## src/rtl/playback_pkg.sv

```systemverilog
// rtl/playback_pkg.sv - shared state type and constants for the RAM playback controller
package playback_pkg;

   typedef enum logic [1:0] {IDLE, RUN, DRAIN} state_t;

   localparam int ADDR_W    = 10;
   localparam int WORD_W    = 32;
   localparam int BEAT_W    = 16;
   localparam int RAM_DEPTH = 2 ** ADDR_W;

endpackage

```

## src/rtl/ram_playback_ctrl_if.sv

```systemverilog
// rtl/ram_playback_ctrl_if.sv - playback stream (data_out/valid/ready, ready latency 0)
interface ram_playback_ctrl_if;
   import playback_pkg::*;

   logic [BEAT_W-1:0] data_out;
   logic              valid;
   logic              ready;

   modport master (output data_out, output valid, input ready);
   modport slave  (input data_out, input valid, output ready);

endinterface

```

## src/rtl/playback_fifo.sv

```systemverilog
// rtl/playback_fifo.sv - synchronous output FIFO; head is read straight from storage
module playback_fifo #(
   parameter int WIDTH = 16,
   parameter int DEPTH = 4
) (
   input  logic                     clk_hifreq,
   input  logic                     rst_n,
   input  logic                     push,
   input  logic [WIDTH-1:0]         push_data,
   input  logic                     pop,
   output logic [WIDTH-1:0]         head,
   output logic [$clog2(DEPTH):0]   count,
   output logic                     full,
   output logic                     empty
);
   localparam int PTR_W = $clog2(DEPTH);

   logic [WIDTH-1:0] mem [DEPTH];
   logic [PTR_W-1:0] wr_ptr;
   logic [PTR_W-1:0] rd_ptr;
   logic             do_push;
   logic             do_pop;

   assign full    = (count == (PTR_W + 1)'(DEPTH));
   assign empty   = (count == '0);
   assign do_push = push && !full;
   assign do_pop  = pop && !empty;
   assign head    = mem[rd_ptr];

   always_ff @(posedge clk_hifreq or negedge rst_n) begin
      if (!rst_n) begin
         wr_ptr <= '0;
         rd_ptr <= '0;
         count  <= '0;
         for (int i = 0; i < DEPTH; i++) mem[i] <= '0;
      end else begin
         if (do_push) begin
            mem[wr_ptr] <= push_data;
            wr_ptr      <= wr_ptr + 1'b1;
         end
         if (do_pop) rd_ptr <= rd_ptr + 1'b1;
         if (do_push != do_pop) count <= do_push ? count + 1'b1 : count - 1'b1;
      end
   end

endmodule

```

## src/rtl/ram_playback_ctrl.sv

```systemverilog
// rtl/ram_playback_ctrl.sv - RAM playback sequencer with host write arbitration; PLAYBACK_SPLIT_EN streams both word halves
module ram_playback_ctrl #(
   parameter int ADDR_W     = 10,
   parameter int FIFO_DEPTH = 4,
   parameter int RD_LAT     = 1,
   parameter int STARVE_MAX = 8
) (
   input  logic                             clk_hifreq,
   input  logic                             rst_n,
   input  logic                             start,
   input  logic                             stop,
   input  logic [ADDR_W-1:0]                cfg_base,
   input  logic [ADDR_W:0]                  cfg_len,
   input  logic                             cfg_loop,
   input  logic                             wr_req,
   input  logic [ADDR_W-1:0]                wr_addr,
   input  logic [playback_pkg::WORD_W-1:0]  wr_data,
   output logic                             wr_ack,
   output logic [ADDR_W-1:0]                ram_address,
   output logic [playback_pkg::WORD_W-1:0]  ram_data,
   output logic                             ram_wren,
   input  logic [playback_pkg::WORD_W-1:0]  ram_q,
   ram_playback_ctrl_if.master              st,
   output logic                             busy,
   output logic                             done
);
   import playback_pkg::*;

   localparam int CNT_W  = $clog2(FIFO_DEPTH) + 1;
   localparam int WAIT_W = $clog2(STARVE_MAX + 1);
`ifdef PLAYBACK_SPLIT_EN
   localparam int FIFO_W = WORD_W;
`else
   localparam int FIFO_W = BEAT_W;
`endif

   state_t             state;
   logic [ADDR_W-1:0]  base;
   logic [ADDR_W:0]    len;
   logic [ADDR_W:0]    offset;
   logic               loop_en;
   logic [RD_LAT-1:0]  pipe;
   logic [RD_LAT-1:0]  pipe_next;
   logic [WAIT_W-1:0]  wait_cnt;
   logic [CNT_W-1:0]   in_flight;
   logic [CNT_W-1:0]   fifo_count;
   logic [CNT_W-1:0]   count_next;
   logic [FIFO_W-1:0]  fifo_din;
   logic [FIFO_W-1:0]  fifo_head;
   logic               fifo_full;
   logic               fifo_empty;
   logic               credit_ok, starve, issue, grant, last_word, drained;
   logic               push, pop;
   logic               unused_bits;

   always_comb begin
      in_flight = '0;
      for (int i = 0; i < RD_LAT; i++) in_flight = in_flight + CNT_W'(pipe[i]);
   end

   // Credit counts words already in flight so every returning word has a slot.
   assign credit_ok = (fifo_count + in_flight) < CNT_W'(FIFO_DEPTH);
   assign starve    = wr_req && (wait_cnt >= WAIT_W'(STARVE_MAX));
   assign issue     = (state == RUN) && credit_ok && !starve;
   assign grant     = rst_n && wr_req && !issue;
   assign last_word = (offset == len - 1'b1);

   assign ram_address = issue ? base + offset[ADDR_W-1:0] : (grant ? wr_addr : '0);
   assign ram_wren    = grant;
   assign wr_ack      = grant;
   assign ram_data    = grant ? wr_data : '0;

   assign push       = pipe[RD_LAT-1];
   assign pipe_next  = (pipe << 1) | RD_LAT'(issue);
   assign count_next = fifo_count + CNT_W'(push) - CNT_W'(pop);
   assign drained    = (pipe_next == '0) && (count_next == '0);
   assign st.valid   = !fifo_empty;

`ifdef PLAYBACK_SPLIT_EN
   logic half;

   always_ff @(posedge clk_hifreq or negedge rst_n) begin
      if (!rst_n)                   half <= 1'b0;
      else if (st.valid && st.ready) half <= !half;
   end

   // A word leaves the FIFO only once its high beat has transferred.
   assign pop         = st.valid && st.ready && half;
   assign fifo_din    = ram_q;
   assign st.data_out = half ? fifo_head[WORD_W-1:BEAT_W] : fifo_head[BEAT_W-1:0];
   assign unused_bits = fifo_full;
`else
   assign pop         = st.valid && st.ready;
   assign fifo_din    = ram_q[BEAT_W-1:0];
   assign st.data_out = fifo_head;
   assign unused_bits = ^{ram_q[WORD_W-1:BEAT_W], fifo_full};
`endif

   playback_fifo #(.WIDTH(FIFO_W), .DEPTH(FIFO_DEPTH)) u_fifo (
      .clk_hifreq (clk_hifreq),
      .rst_n      (rst_n),
      .push       (push),
      .push_data  (fifo_din),
      .pop        (pop),
      .head       (fifo_head),
      .count      (fifo_count),
      .full       (fifo_full),
      .empty      (fifo_empty)
   );

   always_ff @(posedge clk_hifreq or negedge rst_n) begin
      if (!rst_n) begin
         state    <= IDLE;
         base     <= '0;
         len      <= '0;
         offset   <= '0;
         loop_en  <= 1'b0;
         pipe     <= '0;
         wait_cnt <= '0;
         busy     <= 1'b0;
         done     <= 1'b0;
      end else begin
         pipe <= pipe_next;
         done <= 1'b0;
         if (grant || !wr_req)            wait_cnt <= '0;
         else if (state == RUN)           wait_cnt <= wait_cnt + 1'b1;
         case (state)
            IDLE: begin
               if (start && cfg_len != '0) begin
                  base    <= cfg_base;
                  len     <= cfg_len;
                  loop_en <= cfg_loop;
                  offset  <= '0;
                  busy    <= 1'b1;
                  state   <= RUN;
               end
            end
            RUN: begin
               if (issue) offset <= last_word ? '0 : offset + 1'b1;
               if (stop || (issue && last_word && !loop_en)) state <= DRAIN;
            end
            DRAIN: begin
               if (drained) begin
                  state <= IDLE;
                  busy  <= 1'b0;
                  done  <= 1'b1;
               end
            end
            default: state <= IDLE;
         endcase
      end
   end

endmodule

```

## src/flat_wrapper.sv

```systemverilog
// flat-port wrapper written by rule: the top's interface ports become plain ports
module ram_playback_ctrl_flat import playback_pkg::*;
#(
   parameter int ADDR_W     = 10,
   parameter int FIFO_DEPTH = 4,
   parameter int RD_LAT     = 1,
   parameter int STARVE_MAX = 8
)
  (clk_hifreq, rst_n, start, stop, cfg_base, cfg_len, cfg_loop, wr_req, wr_addr, wr_data, wr_ack, ram_address, ram_data, ram_wren, ram_q, busy, done, st_data_out, st_valid, st_ready);
  ram_playback_ctrl_if st_i ();
  input  logic clk_hifreq;
  input  logic rst_n;
  input  logic start;
  input  logic stop;
  input  logic [ADDR_W-1:0] cfg_base;
  input  logic [ADDR_W:0] cfg_len;
  input  logic cfg_loop;
  input  logic wr_req;
  input  logic [ADDR_W-1:0] wr_addr;
  input  logic [playback_pkg::WORD_W-1:0] wr_data;
  output logic wr_ack;
  output logic [ADDR_W-1:0] ram_address;
  output logic [playback_pkg::WORD_W-1:0] ram_data;
  output logic ram_wren;
  input  logic [playback_pkg::WORD_W-1:0] ram_q;
  output logic busy;
  output logic done;
  output wire logic [$bits(st_i.data_out)-1:0] st_data_out;
  output wire logic [$bits(st_i.valid)-1:0] st_valid;
  input wire logic [$bits(st_i.ready)-1:0] st_ready;
  assign st_data_out = st_i.data_out;
  assign st_valid = st_i.valid;
  assign st_i.ready = st_ready;
  ram_playback_ctrl #(.ADDR_W(ADDR_W), .FIFO_DEPTH(FIFO_DEPTH), .RD_LAT(RD_LAT), .STARVE_MAX(STARVE_MAX)) u_core (.clk_hifreq(clk_hifreq), .rst_n(rst_n), .start(start), .stop(stop), .cfg_base(cfg_base), .cfg_len(cfg_len), .cfg_loop(cfg_loop), .wr_req(wr_req), .wr_addr(wr_addr), .wr_data(wr_data), .wr_ack(wr_ack), .ram_address(ram_address), .ram_data(ram_data), .ram_wren(ram_wren), .ram_q(ram_q), .st(st_i), .busy(busy), .done(done));
endmodule
```

## config.mk

```make
export PLATFORM = asap7
export DESIGN_NAME = ram_playback_ctrl_flat
export DESIGN_NICKNAME = d
export VERILOG_FILES = /design/src/rtl/playback_pkg.sv /design/src/rtl/ram_playback_ctrl_if.sv /design/src/rtl/playback_fifo.sv /design/src/rtl/ram_playback_ctrl.sv /design/src/flat_wrapper.sv
export SDC_FILE = /design/constraint.sdc
export NUM_CORES = 1
export LEC_CHECK = 0
export BUFFER_PORTS_ARGS = -buffer_cell BUFx2_ASAP7_75t_R
export CAP_MARGIN = 0
export CORE_ASPECT_RATIO = 0.7
export CORE_MARGIN = 2.5
export CORE_UTILIZATION = 26
export CORNER = BC
export DETAILED_ROUTE_END_ITERATION = 8
export GPL_ROUTABILITY_DRIVEN = 1
export HOLD_SLACK_MARGIN = 2.0
export SLEW_MARGIN = 30
export SYNTH_ARGS = -nofsm -noshare
export SYNTH_HDL_FRONTEND = slang
export SYNTH_SLANG_ARGS = --single-unit
export TNS_END_PERCENT = 30
```

## constraint.sdc

```tcl
# times in ps, capacitances in fF
create_clock -name clk_hifreq -period 560 [get_ports clk_hifreq]
set_input_delay 112 -clock clk_hifreq [delete_from_list [all_inputs] [get_ports clk_hifreq]]
set_output_delay 112 -clock clk_hifreq [all_outputs]
set_load 2 [all_outputs]
```

==> impl_metrics.env <==
export IMPL_wl_m4_um=147
export IMPL_dpl_hpwl_um=1700
export IMPL_grt_util_all_layers_pct=4.79
export IMPL_p_total_mw=1.96
export IMPL_synth_seq_cells=113
export IMPL_slowest_stage="DFFASRHQNx1"
export IMPL_start_util_pct=26.6
export IMPL_cts_root_buf="BUFx8"
export IMPL_hold_ws_ps=39.0
export IMPL_fin_util_pct=33.5
export IMPL_design_area_um2=119
export IMPL_die_area_um2=583
export IMPL_drc=0
export IMPL_switchingPower_uw=686
export IMPL_worstSetupEndpoint="ram_address[8]"
export IMPL_grt_pass1_wl_um=3470
export IMPL_cpLargestDelayFamily="adder cells"
export IMPL_num_antenna_cells=0
export IMPL_cp_cell_sequence="OR2x2 > MAJx2 > MAJx2 > INVx1 > FAx1 > MAJx2 > MAJx2 > MAJx2 > MAJx2 > XNOR2x2 > AO32x1 > BUFx2"
export IMPL_die_h_um=21.0
export IMPL_max_slew_margin_rel_pct=36.8
export IMPL_min_delay_path_class="reg2reg"
export IMPL_reg2reg_depth=7
export IMPL_slowest_delay_ps=66
export IMPL_leakage_nw=63.0
export IMPL_p_sw_share_pct=35.1
export IMPL_dr_pass1_iters=4
export IMPL_status="complete, no violations"
export IMPL_fin_crit_sh_pct=87.1
export IMPL_critPathLaunchType="flop"
export IMPL_drive_above_1_share_pct=37.8
export IMPL_antenna_left=0
export IMPL_numCtsBuffers=17
export IMPL_wl_per_cell_um=2.24
export IMPL_dp_slack_ps=91.8
export IMPL_die_x_um=27.8
export IMPL_yosysWarnings=1
export IMPL_maxCapViolCount=0
export IMPL_seqPwrFrac_pct=30.5
export IMPL_fmax_mhz=2050
export IMPL_cts_buffer_depth=2
export IMPL_synthesis_area_um2=94.7
export IMPL_crit_start="u_core.offset[0]"
export IMPL_internal_power_mw=1.27
export IMPL_placed_cells=1001
export IMPL_instances_no_fill=1035
export IMPL_h_tree_depth=4
export IMPL_cts_sinks=113
export IMPL_ios=165
export IMPL_coreArea_um2=356
export IMPL_path_depth=12
export IMPL_synthCells=662
export IMPL_period_needed_ps=488
export IMPL_fin_worst_skew_ps=4.11
export IMPL_setup_tns_ps=0
export IMPL_cp_data_arrival_time_ps=376
export IMPL_wl_m3_um=1040
export IMPL_cts_tree="done"
export IMPL_grt_max_degree=115
export IMPL_ctsResizeCount=0
export IMPL_synth_area_leader_cell="DFFASRHQNx1"
export IMPL_drv_slew=0
export IMPL_viasPerCell=6.54
export IMPL_pwr_share_clk_pct=26.0
export IMPL_r2r_end="u_core.offset[8]"
export IMPL_synth_top_cell_area_share_pct=45.2
export IMPL_setup_slack_ps=72.2
export IMPL_ys_top_cells_by_area="DFFASRHQNx1, AO21x1, NOR2x1, AND2x2, XNOR2x2"
export IMPL_io_buffers=148
export IMPL_num_vias=6770
export IMPL_rows=58
export IMPL_grt_pass1_vias=6191
export IMPL_gp_congestion=0.517
export IMPL_min_from="u_core.busy"
export IMPL_path_max_fanout=9
export IMPL_finalHoldViolations=0
export IMPL_post_cts_setup_buffer_count=0
export IMPL_synth_ff_type="DFFASRHQNx1"
export IMPL_p_comb_share_pct=43.6
export IMPL_required_ps=448
export IMPL_ys_seq_area_share_pct=45.2
export IMPL_rsz0062_at_grt="false"
export IMPL_tightestPinTransition_ps=202
export IMPL_critPathMostFrequentCell="MAJx2"
export IMPL_path_buf_inv=2
export IMPL_ys_types=34
export IMPL_fill_cells=1638
export IMPL_post_dp_cell_area_um2=111
export IMPL_wl_m2_um=884
export IMPL_dr_first_iter_drc_count=156
export IMPL_grt_overflow=0
export IMPL_clock_latency_ps=59
export IMPL_hold_buffers=0
export IMPL_routed_wl_um=2320
export IMPL_worstSetupEndpointType="primary output"
export IMPL_fin_nets=1010
export IMPL_syn_avg_cell_area_um2=0.143
export IMPL_path_class="reg2out"
export IMPL_ff2ff_setup_slack_ps=243
export IMPL_clk_pin_slew_ps=10
export IMPL_p_per_area_mw_per_mm2=16400
export IMPL_setup_viol=0
export IMPL_area_growth_syn_to_layout_pct=25.8
export IMPL_ir_drop_mv=3.92
export IMPL_r2r_start="u_core.state[1]"
export IMPL_async_flop_share_pct=100
-- worst min-delay path by stage --
stage	to	slack, ps	depth (start not counted)
5_1_grt	u_core.busy	40	1
4_1_cts	u_core.busy	39	1
3_3_place_gp	u_core.busy	38	1
2_1_floorplan	u_core.busy	37	1
3_5_place_dp	u_core.busy	39	1
6_report	u_core.busy	39	1
-- power by group through the flow --
stage / logic (mW) / clock network, mW / registers, mW
finish: 0.853 / 0.509 / 0.596
global route: 0.897 / 0.527 / 0.607
CTS: 0.859 / 0.515 / 0.597
detailed placement: 0.857 / 0 / 0.600
global placement: 0.848 / 0 / 0.600
floorplan: 0.720 / 0 / 0.571
-- worst register-to-register path, stage by stage (launching register included) --
cell and delay, ps:
DFFASRHQNx1 50, AND3x1 26, OA31x2 74, AOI21x1 41, OR5x1 47, OR2x2 25, XOR2x2 25, AND2x2 14
-- Yosys cell counts, types with 9 or more instances --
cell and n:
AND2x2 50, NOR2x1 83, BUFx2 41, AND3x1 21
XNOR2x2 22, OA211x2 20, AO21x1 107, DFFASRHQNx1 113
INVx1 45, OR2x2 25, NAND2x1 26, OAI21x1 24
OA21x2 9, AO32x1 10, XOR2x2 19, MAJx2 9
-- sequential cells by signal, summed over array words and instances (netlist names), 2 cells and up --
register	cells
u_core.u_fifo.mem	64
u_core.len	11
u_core.offset	11
u_core.base	10
u_core.wait_cnt	4
u_core.u_fifo.count	3
u_core.state	2
u_core.u_fifo.rd_ptr	2
u_core.u_fifo.wr_ptr	2
-- cells in the final DEF (no fill, tap or decap), drive strengths merged --
master     count
DFFASRHQN    113
XOR2          19
AO222          1
OA21           9
AND2          50
OR4            4
NOR2          83
OR5            1
NAND2         27
TIEHI        113
INV           51
NOR3           4
AO22           4
AND3          21
OAI21         24
OA211         20
AO21         108
XNOR2         22
AND5           2
FA             2
OR2           25
OA222          1
OA31           1
AOI21          2
BUF          181
AO32          10
AOI22          1
OR3            8
MAJ            9
AND4           3
-- layer usage --
metal	track usage, %	part of all wire (%)	up-vias
M1	-	-	2578
M2	10.2	38	3697
M3	8.78	45	336
M4	1.47	6.3	159
M5	3.21	10	0
M6	0	0	0
M7	0	0	-
-- cells by family (layout without fill, tap and decap cells) --
logic type      Yosys count  after routing  synth area share [%]
compound gates          181            181                  19.2
xor+xnor                 41             41                  6.94
fa+ha+maj                11             11                  1.68
buf+inv                  87            232                  5.32
flops                   113            113                  45.2
other cells               1            113                0.0462
simple gates            228            228                  21.6
-- cell type report --
| type | instances | area [um^2] | area share [%] |
|---|---|---|---|
| Tie cell | 113 | 4.94 | 4.15 |
| Sequential cell | 113 | 42.8 | 36.0 |
| Timing Repair Buffer | 155 | 11.8 | 9.91 |
| Clock buffer | 26 | 6.91 | 5.80 |
| Tap cell | 116 | 3.38 | 2.84 |
| Multi-Input combinational cell | 461 | 46.8 | 39.3 |
| Inverter | 45 | 1.97 | 1.65 |
| Clock inverter | 6 | 0.481 | 0.404 |
Note: power is estimated with default switching activity, not from simulation.
